$ cat src/rtl/uart_pkg.sv
// Shared types for the UART transmit arbiter: FSM encoding and
// the width of the mid-packet idle counter.
package uart_pkg;

    localparam logic [1:0] ST_IDLE  = 2'd0;
    localparam logic [1:0] ST_GRANT = 2'd1;
    localparam logic [1:0] ST_SEND  = 2'd2;
    localparam logic [1:0] ST_WAIT  = 2'd3;

    typedef enum logic [1:0] {
        IDLE  = ST_IDLE,
        GRANT = ST_GRANT,
        SEND  = ST_SEND,
        WAIT  = ST_WAIT
    } state_e;

    localparam int CNT_W = 8;
    typedef logic [CNT_W-1:0] cnt_t;

endpackage

$ cat src/rtl/uart_rr_pick.sv
// Round-robin picker: first set request at or above ptr, wrapping
// modulo N.
module uart_rr_pick #(
    parameter int N = 4,
    parameter int W = 2
) (
    input  logic [N-1:0] req,
    input  logic [W-1:0] ptr,
    output logic         found,
    output logic [W-1:0] index
);

    logic [W-1:0] j;

    // Walk offsets high to low so the smallest offset wins.
    always_comb begin
        found = 1'b0;
        index = '0;
        j     = '0;
        for (int i = N - 1; i >= 0; i--) begin
            j = W'((int'(ptr) + i) % N);
            if (req[j]) begin
                found = 1'b1;
                index = j;
            end
        end
    end

endmodule

$ cat src/rtl/uart_tx_arb.sv
// Packet-granular round-robin arbiter feeding one byte at a time
// to a UART transmitter, with a mid-packet idle timeout.
module uart_tx_arb
    import uart_pkg::*;
#(
    parameter int NUM_REQ = 4,
    parameter int REQ_W   = 2,
    parameter int TIMEOUT = 255
) (
    input  logic                 clk,
    input  logic                 resetb,
    input  logic [NUM_REQ-1:0]   req_valid,
    input  logic [NUM_REQ-1:0]   req_last,
    input  logic [8*NUM_REQ-1:0] req_data,
    output logic [NUM_REQ-1:0]   req_ready,
    output logic                 we,
    output logic [7:0]           tx_data,
    input  logic                 tx_busy,
    input  logic                 tx_done,
    output logic                 grant_valid,
    output logic [REQ_W-1:0]     grant_id
);

    state_e           state_q, state_d;
    logic [REQ_W-1:0] rr_ptr_q, rr_ptr_d;
    logic [REQ_W-1:0] gid_q, gid_d;
    logic             gv_q, gv_d;
    logic             last_q, last_d;
    logic [7:0]       tx_data_q, tx_data_d;
    cnt_t             cnt_q, cnt_d;

    logic             pick_found;
    logic [REQ_W-1:0] pick_idx;
    logic [REQ_W-1:0] ptr_after;

    uart_rr_pick #(
        .N (NUM_REQ),
        .W (REQ_W)
    ) u_pick (
        .req   (req_valid),
        .ptr   (rr_ptr_q),
        .found (pick_found),
        .index (pick_idx)
    );

    assign ptr_after = (gid_q == REQ_W'(NUM_REQ - 1)) ? '0 : gid_q + 1'b1;

    always_comb begin
        state_d   = state_q;
        rr_ptr_d  = rr_ptr_q;
        gid_d     = gid_q;
        gv_d      = gv_q;
        last_d    = last_q;
        tx_data_d = tx_data_q;
        cnt_d     = cnt_q;
        req_ready = '0;
        we        = 1'b0;
        unique case (state_q)
            IDLE: begin
                if (pick_found && !tx_busy) begin
                    state_d = GRANT;
                    gv_d    = 1'b1;
                    gid_d   = pick_idx;
                    cnt_d   = '0;
                end
            end
            GRANT: begin
                if (req_valid[gid_q] && !tx_busy) begin
                    req_ready[gid_q] = 1'b1;
                    tx_data_d = req_data[{gid_q, 3'b000} +: 8];
                    last_d    = req_last[gid_q];
                    cnt_d     = '0;
                    state_d   = SEND;
                end else if (!req_valid[gid_q]) begin
                    // Owner stalled mid-packet: release after TIMEOUT idle cycles.
                    if (cnt_q == cnt_t'(TIMEOUT - 1)) begin
                        state_d  = IDLE;
                        gv_d     = 1'b0;
                        rr_ptr_d = ptr_after;
                        cnt_d    = '0;
                    end else begin
                        cnt_d = cnt_q + 1'b1;
                    end
                end
            end
            SEND: begin
                we      = 1'b1;
                state_d = WAIT;
            end
            WAIT: begin
                if (tx_done) begin
                    if (last_q) begin
                        state_d  = IDLE;
                        gv_d     = 1'b0;
                        rr_ptr_d = ptr_after;
                    end else begin
                        state_d = GRANT;
                        cnt_d   = '0;
                    end
                end
            end
            default: state_d = IDLE;
        endcase
    end

    always_ff @(posedge clk or negedge resetb) begin
        if (!resetb) begin
            state_q   <= IDLE;
            rr_ptr_q  <= '0;
            gid_q     <= '0;
            gv_q      <= 1'b0;
            last_q    <= 1'b0;
            tx_data_q <= 8'h00;
            cnt_q     <= '0;
        end else begin
            state_q   <= state_d;
            rr_ptr_q  <= rr_ptr_d;
            gid_q     <= gid_d;
            gv_q      <= gv_d;
            last_q    <= last_d;
            tx_data_q <= tx_data_d;
            cnt_q     <= cnt_d;
        end
    end

    assign tx_data     = tx_data_q;
    assign grant_valid = gv_q;
    assign grant_id    = gid_q;

endmodule

$ cat config.mk
export PLATFORM = ihp-sg13g2
export DESIGN_NAME = uart_tx_arb
export DESIGN_NICKNAME = d
export VERILOG_FILES = /design/src/rtl/uart_pkg.sv /design/src/rtl/uart_rr_pick.sv /design/src/rtl/uart_tx_arb.sv
export SDC_FILE = /design/constraint.sdc
export NUM_CORES = 1
export LEC_CHECK = 0
export BUFFER_PORTS_ARGS = -buffer_cell sg13g2_buf_4
export CELL_PAD_IN_SITES_DETAIL_PLACEMENT = 0
export CELL_PAD_IN_SITES_GLOBAL_PLACEMENT = 2
export CORE_MARGIN = 22
export CORE_UTILIZATION = 34
export DETAILED_ROUTE_END_ITERATION = 8
export HOLD_SLACK_MARGIN = 0.15
export PLACE_DENSITY = 0.93
export RECOVER_POWER = 100
export SYNTH_ARGS = -nofsm -noshare
export SYNTH_HDL_FRONTEND = slang
export SYNTH_HIERARCHICAL = 1
export SYNTH_SLANG_ARGS = --single-unit
$ cat constraint.sdc
create_clock -name clk -period 1.43 [get_ports clk]
set_input_delay 0.0715 -clock clk [delete_from_list [all_inputs] [get_ports clk]]
set_output_delay 0.0715 -clock clk [all_outputs]
set_load 0.03 [all_outputs]
==> impl_metrics.csv, run 1 <==
group,metric,value,unit
sta,hold_viol,0,
synthesis,syn_area,2860,sq um
synthesis,synth_area_leaders,"dfrbpq_1 41%, mux4_1 12%, mux2_1 8.9%",
sta,drv_fanout,0,
routing,first_iter_violations,55,
routing,dr.pass1.iters,4,
cts,clock-sinks,24,
routing,route.detailed.drc,0,
global_routing,grt_pass1_wl,9650,um
cts,htreeDepth,2,
placement,pre_cts_ws,0.216,ns
cts,max-clock-path-buffers,2,
layout,layout.cells.non_filler,224,
sta,min_period,1.32,ns
hold_path,hp-class,"input pin to flop",
synthesis,seq_area_frac_synth,41.2,%
cts,cts_root_buffer,"buf_4",
floorplanning,io_pins,60,
routing,drtAntennaViolNets,0,
job,maxCapViolCount,0,
critical_path,rr_worst_depth,6,
sta,setup_violations,0,
layout,syn_to_final_growth,29.2,%
cts,tritoncts,"done",
floorplanning,die_h,136,um
sta,worstMarginPinSlew,0.267,ns
routing,wl_per_cell,29.1,um
synthesis,yosysTopAreaCell,"dfrbpq_1",
global_routing,antenna_found_initial,0,
synthesis,synth_comb_area_leader,"multiplexers",
sta,maxSlewViolCount,0,
floorplanning,die_area,18400,sq um
layout,layout-drive-gt1-share,25.4,%
routing,wl_metal4,55,um
critical_path,critPathArrivalTime,1.25,ns
status,outcome,"completed",
critical_path,r2r-start,"grant_id[1]",
routing,vias,1339,
floorplanning,nWellTaps,0,
power,pwr-share-clk,9.1,%
global_routing,grt_pass1_vias,1400,
floorplanning,initial_core_util,34.5,%
sta,tns,0,ns
synthesis,synth_nets,195,
sta,max_freq,0.758,GHz
floorplanning,rows,24,
hold_path,hold_depth,3,
global_routing,track_usage,4.91,%
sta,slew_headroom,89.3,%
synthesis,synth_simple_gate_area_share,21.5,%
power,p_sw_share,31.1,%
power,seqPwrFrac,47.2,%
layout,utilization,44.6,%
synthesis,yosys.area.top_type_share,41.2,%
placement,post-place-cells,215,
critical_path,startpoint,"tx_busy",
routing,routed_wl,6520,um
cts,numCtsBuffers,5,
cts,clk_latency,0.20,ns
layout,nets,270,
hold_path,min_to,"grant_id[1]",
power,leakagePower,310,nW
critical_path,required,1.36,ns
power,intPower,2.06,mW
synthesis,avgSynthCellArea,18.9,sq um
sta,fin_skew,0.00778,ns
placement,place.detailed.hpwl,5510,um
critical_path,ff2ff_setup_slack,0.13,ns
sta,setup_ws,0.111,ns
floorplanning,core,8270,sq um
routing,top_layer_used,"Metal4",
critical_path,crit_path_max_fanout,6,
power,p_comb_share,43.7,%
power,vdd_drop_max,0.00785,V
sta,finalCritPeriodShare,92.2,%
routing,metal2Wirelength,2890,um
placement,gp_congestion,0.579,
synthesis,synthCells,151,
cts,cts.clk_slew.worst_paths,0.05,ns
placement,port-buffer-count,59,
power,power.total,2.99,mW
global_routing,grt.overflow.total,0,
sta,rsz0062_at_grt,"false",
critical_path,critPathLaunchType,"input pin",
layout,n_antenna_cell,0,
critical_path,path_class,"input pin to primary output",
routing,metal3_length,3570,um
synthesis,synth-xor-area-share,0.508,%
synthesis,synth.distinct_cells,30,
global_routing,grt_max_degree,9,
power,p_per_area,812,nW/um^2
power,switching_power,931,uW
routing,routed_via_density,5.98,
critical_path,r2r_end,"last_q",
synthesis,synthMuxAreaShare,22.3,%
floorplanning,die_w,136,um
synthesis,synth-compound-area-share,8.69,%
hold_path,worstHoldStart,"req_valid[0]",
critical_path,end_kind,"primary output",
synthesis,ys_ff_latch,24,
synthesis,yosysWarnings,4,
[state kept, by name, indices dropped and copies added (netlist names)]
register,cells
grant_id,2
last_q,1
state_q,2
tx_data,8
rr_ptr_q,2
cnt_q,8
grant_valid,1
[worst max-delay path by stage]
stage,end,cells past startpoint,slack [ns]
2_1_floorplan,req_ready[0],6,0.1
3_3_place_gp,last_q,4,0.24
3_5_place_dp,tx_data[5],4,0.22
4_1_cts,req_ready[2],6,0.1
5_1_grt,req_ready[0],8,0.006
6_report,req_ready[2],8,0.11
[cell families (layout without fill, tap and decap cells)]
logic type,after synthesis,after routing
muxes,25,25
and+or+nand+nor,64,64
buffers and inverters,13,86
xor gates and xnor gates,1,1
AOI/OAI and AO/OA,24,24
DFF,24,24
[metrics by stage]
step,hold WS (ns),area (sq um)
6_report,0.165,3690
5_1_grt,0.167,3690
4_1_cts,0.157,3800
3_5_place_dp,0.285,3670
3_3_place_gp,0.284,3670
2_1_floorplan,0.169,2860
[cells in the final DEF (no fill, tap or decap), types with 4 or more instances in the layout]
cell type,netlist,final
a22oi_1,8,8
dfrbpq_1,24,23
buf_4,1,50
mux4_1,9,9
nand4_1,4,4
buf_1,2,25
inv_1,7,7
nor3_1,10,10
and2_1,6,6
nand2b_1,7,8
mux2_1,14,14
nor2b_1,4,4
o21ai_1,11,11
nand2_1,8,8
nor2_1,7,7
or2_1,5,5
[worst max-delay path, cell delays in order]
cell	delay, ns
dlygate4sd3_1	0.37
buf_1	0.10
nor2b_1	0.06
a22oi_1	0.10
nand2b_1	0.13
buf_2	0.13
nor3_1	0.13
buf_4	0.16
[Yosys cell counts]
library cell	count
mux2_2	2
a22oi_1	8
nor2b_2	1
buf_2	1
nand3_1	3
o21ai_1	11
and2_1	6
nor3_1	10
nand2b_2	2
nand4_1	4
a21oi_1	2
nor2_1	7
nand3b_1	1
buf_16	2
or3_1	2
a221oi_1	3
buf_1	2
or4_1	2
and3_1	1
mux4_1	9
nor4_2	1
nand2b_1	7
xor2_1	1
nor2b_1	4
buf_4	1
inv_1	7
mux2_1	14
dfrbpq_1	24
or2_1	5
nand2_1	8
[power by group through the flow]
stage,combinational (mW),clock [mW],sequential [mW]
2_1_floorplan,0.949,0,1.53
3_3_place_gp,1.42,0,1.43
3_5_place_dp,1.42,0,1.44
4_1_cts,1.44,0.285,1.42
5_1_grt,1.42,0.308,1.44
6_report,1.31,0.273,1.41
[routing by layer]
layer,GRT usage (%),up-vias
Metal1,-,737
Metal2,11.2,595
Metal3,8.75,7
Metal4,0,0
Metal5,0,-
[what timing repair did]
| item | in CTS | in global routing |
|---|---|---|
| setup buffers | 1 | 0 |
| hold buffers | 3 | 0 |
| setup endpoints to repair | 2 | 3 |
| resized for setup | 0 | 1 |
| endpoints found under the hold margin | 6 | 0 |
[cell type report]
class,count,area [sq um]
Sequential cell,24,1180
Inverter,7,38.1
Clock buffer,5,72.6
Fill cell,512,4580
Multi-Input combinational cell,114,1510
Timing Repair Buffer,74,893
Note: power is estimated with default switching activity, not from simulation.
==> run 2: changes to the inputs <==
- ABC_AREA: not set -> 1
- CORE_UTILIZATION: 34 -> 31
- PLACE_DENSITY: 0.93 -> 0.92
==> run 2 against run 1 <==
Net effect: critical path depth rose by 7; maximum frequency fell by 1.2%; final area rose by 11%; synthesized cell count rose by 54%; die area rose by 12%; combinational power rose by 19%; clock skew fell by 0.0027 ns; sequential share of layout area fell by 3.1 points; register-to-register slack got worse by 0.03 ns; non-clock buffer count rose by 16; final cell count rose by 43%; utilization fell by 2.6 points.
==> impl_metrics.csv, run 2 <==
group,metric,value,unit
synthesis,ys_ff_latch,24,
synthesis,yosysTopAreaCell,"dfrbpq_1",
sta,hold_viol,0,
cts,clk_latency,0.19,ns
synthesis,yosys.area.top_type_share,38.0,%
sta,setup_violations,0,
synthesis,synth_flop_cell,"dfrbpq_1",
cts,max-clock-path-buffers,2,
power,p_comb_share,48.6,%
hold_path,hp-class,"input pin to flop",
sta,finalCritPeriodShare,93.3,%
critical_path,required,1.50,ns
critical_path,worst-path-buf-inv,7,
sta,rsz0062_at_grt,"true",
synthesis,yosysMostFrequentCell,"nand2_1",
job,maxCapViolCount,0,
power,vdd_drop_max,0.00685,V
placement,place.detailed.hpwl,5960,um
global_routing,grt.overflow.total,0,
sta,fin_skew,0.00505,ns
cts,htreeDepth,2,
placement,gp_congestion,0.584,
floorplanning,io_pins,60,
synthesis,syn_area,3090,sq um
power,intPower,1.97,mW
power,p_per_area,780,nW/um^2
sta,worstMarginPinSlew,0.230,ns
sta,min_period,1.33,ns
routing,dr.pass1.iters,4,
routing,route.detailed.drc,0,
floorplanning,die_area,20700,sq um
layout,syn_to_final_growth,32.6,%
sta,setup_ws,0.0956,ns
synthesis,synthCells,233,
layout,n_fill_cell,647,
power,pwr-share-clk,8.3,%
floorplanning,core,9770,sq um
global_routing,grt_pass1_wl,11200,um
global_routing,grt_pass1_vias,1791,
critical_path,r2r-start,"rr_ptr_q[0]",
layout,n_antenna_cell,0,
synthesis,seq_area_frac_synth,38.0,%
sta,max_freq,0.749,GHz
sta,fin_hold_ws,0.178,ns
sta,drv_fanout,0,
routing,routed_wl,7320,um
floorplanning,die_w,144,um
critical_path,crit_family,"buffers and inverters",
layout,layout-drive-gt1-share,30.6,%
hold_path,worstHoldStart,"req_last[3]",
global_routing,track_usage,4.93,%
routing,first_iter_violations,57,
power,p_sw_share,38.5,%
global_routing,antenna_found_initial,0,
critical_path,path_cells,"inv_4, nor2_2, buf_1, buf_1, buf_1, buf_1, buf_1, buf_1, nor3_2, nor2_1, nand2_2, nand3_1, nand2_2, nor2_1, a21oi_1",
floorplanning,nWellTaps,0,
global_routing,grt_max_degree,9,
critical_path,critPathLaunchType,"flop",
critical_path,slowest_delay,0.25,ns
critical_path,end_kind,"flop",
synthesis,synth.distinct_cells,28,
layout,mostFrequentLayoutCell,"buf_4",
synthesis,synth_common_cells,"52 x nand2_1, 27 x nor2_1, 24 x dfrbpq_1",
floorplanning,rows,26,
routing,wl_per_cell,22.9,um
floorplanning,die_h,144,um
power,switching_power,1.23,mW
placement,pre_cts_ws,0.0186,ns
routing,vias,1675,
critical_path,cpMostUsedCell,"buf_1",
critical_path,crit_path_max_fanout,8,
cts,tritoncts,"done",
cts,cts_root_buffer,"buf_4",
critical_path,critPathArrivalTime,1.40,ns
synthesis,yosysWarnings,4,
cts,cts.clk_slew.worst_paths,0.05,ns
placement,port-buffer-count,59,
layout,nets,366,
routing,drtAntennaViolNets,0,
routing,routed_via_density,5.23,
critical_path,cp_slowest_cell,"dfrbpq_2",
power,leakagePower,372,nW
critical_path,path_class,"flop to flop",
layout,final_cell_mix,"53 x buf_4, 47 x nand2_1, 38 x buf_1",
sta,slew_headroom,90.8,%
sta,maxSlewViolCount,0,
cts,numCtsBuffers,5,
synthesis,avgSynthCellArea,13.3,sq um
synthesis,synth_nets,277,
status,outcome,"completed",
floorplanning,initial_core_util,31.7,%
cts,clock-sinks,24,
power,seqPwrFrac,43.1,%
synthesis,synth_area_leaders,"dfrbpq_1 38%, nand2_1 12%, nor2_1 6.3%",
critical_path,startpoint,"rr_ptr_q[0]",
==> run 2: cell families after synthesis <==
logic type	count (synthesis)	share of synthesized area (%)
buffers and inverters	27	8.04
flip-flops	24	38.0
AO/OA/AOI/OAI	39	12.7
AND/OR/NAND/NOR	134	37.0
XOR/XNOR	9	4.23
==> run 2: power by group through the flow <==
stage / sequential [mW] / combinational, mW / clock (mW)
CTS: 1.38 / 1.57 / 0.275
floorplan: 1.46 / 1.01 / 0
global placement: 1.38 / 1.55 / 0
detailed placement: 1.39 / 1.56 / 0
global route: 1.40 / 1.74 / 0.298
finish: 1.38 / 1.56 / 0.264
==> run 2: area by class of cell <==
class	count	area (sq um)	share of cell area, %
clock buffer	5	72.6	1.77
inverter	19	120	2.92
multi-input combinational	182	1700	41.6
sequential	24	1180	28.8
timing repair buffer	90	1020	25.0
==> run 2: worst paths after layout <==
path / endpoint / slack, ns / cells after the start
hold reg to reg: tx_data[5] / 0.29 / 2
setup / recovery: grant_id[0] / 0.1 / 15
setup reg to reg: grant_id[0] / 0.1 / 15
min in group asynchronous: state_q[0] / 0.60 / 2
max in group asynchronous: tx_data[4] / 0.43 / 4
hold / removal: last_q / 0.18 / 5
==> run 2: repair_timing <==
action                                 CTS  global route
pin swaps                                0             4
endpoints found under the hold margin    7             0
setup buffers                            2            11
gates resized for setup                  0            12
setup endpoints to repair                4            21
gates cloned                             0             0
hold buffers                             2             0
==> run 2: worst reg2reg max path: stages (launching register included) <==
cell	delay (ns)
dfrbpq_2	0.25
inv_4	0.06
nor2_2	0.07
buf_1	0.08
buf_1	0.06
buf_1	0.06
buf_1	0.07
buf_1	0.07
buf_1	0.08
nor3_2	0.04
nor2_1	0.09
nand2_2	0.07
nand3_1	0.05
nand2_2	0.05
nor2_1	0.08
a21oi_1	0.05
==> run 2: routing by layer <==
layer / global-route usage, % / wire (um) / up-vias
Metal3: 8.96 / 3630 / 12
Metal5: 0 / 0 / -
Metal1: - / - / 947
Metal4: 0 / 36 / 0
Metal2: 11.0 / 3650 / 716
==> run 2: per-stage QoR <==
stage	area (sq um)	instances	utilization, %	power [mW]	TNS, ns
finish	4100	320	42.0	3.20	0
global route	4100	320	42.0	3.44	-0.156
CTS	4070	309	41.7	3.23	0
detailed placement	3950	300	40.4	2.95	0
global placement	3930	298	40.3	2.93	0
floorplan	3090	233	-	2.47	0
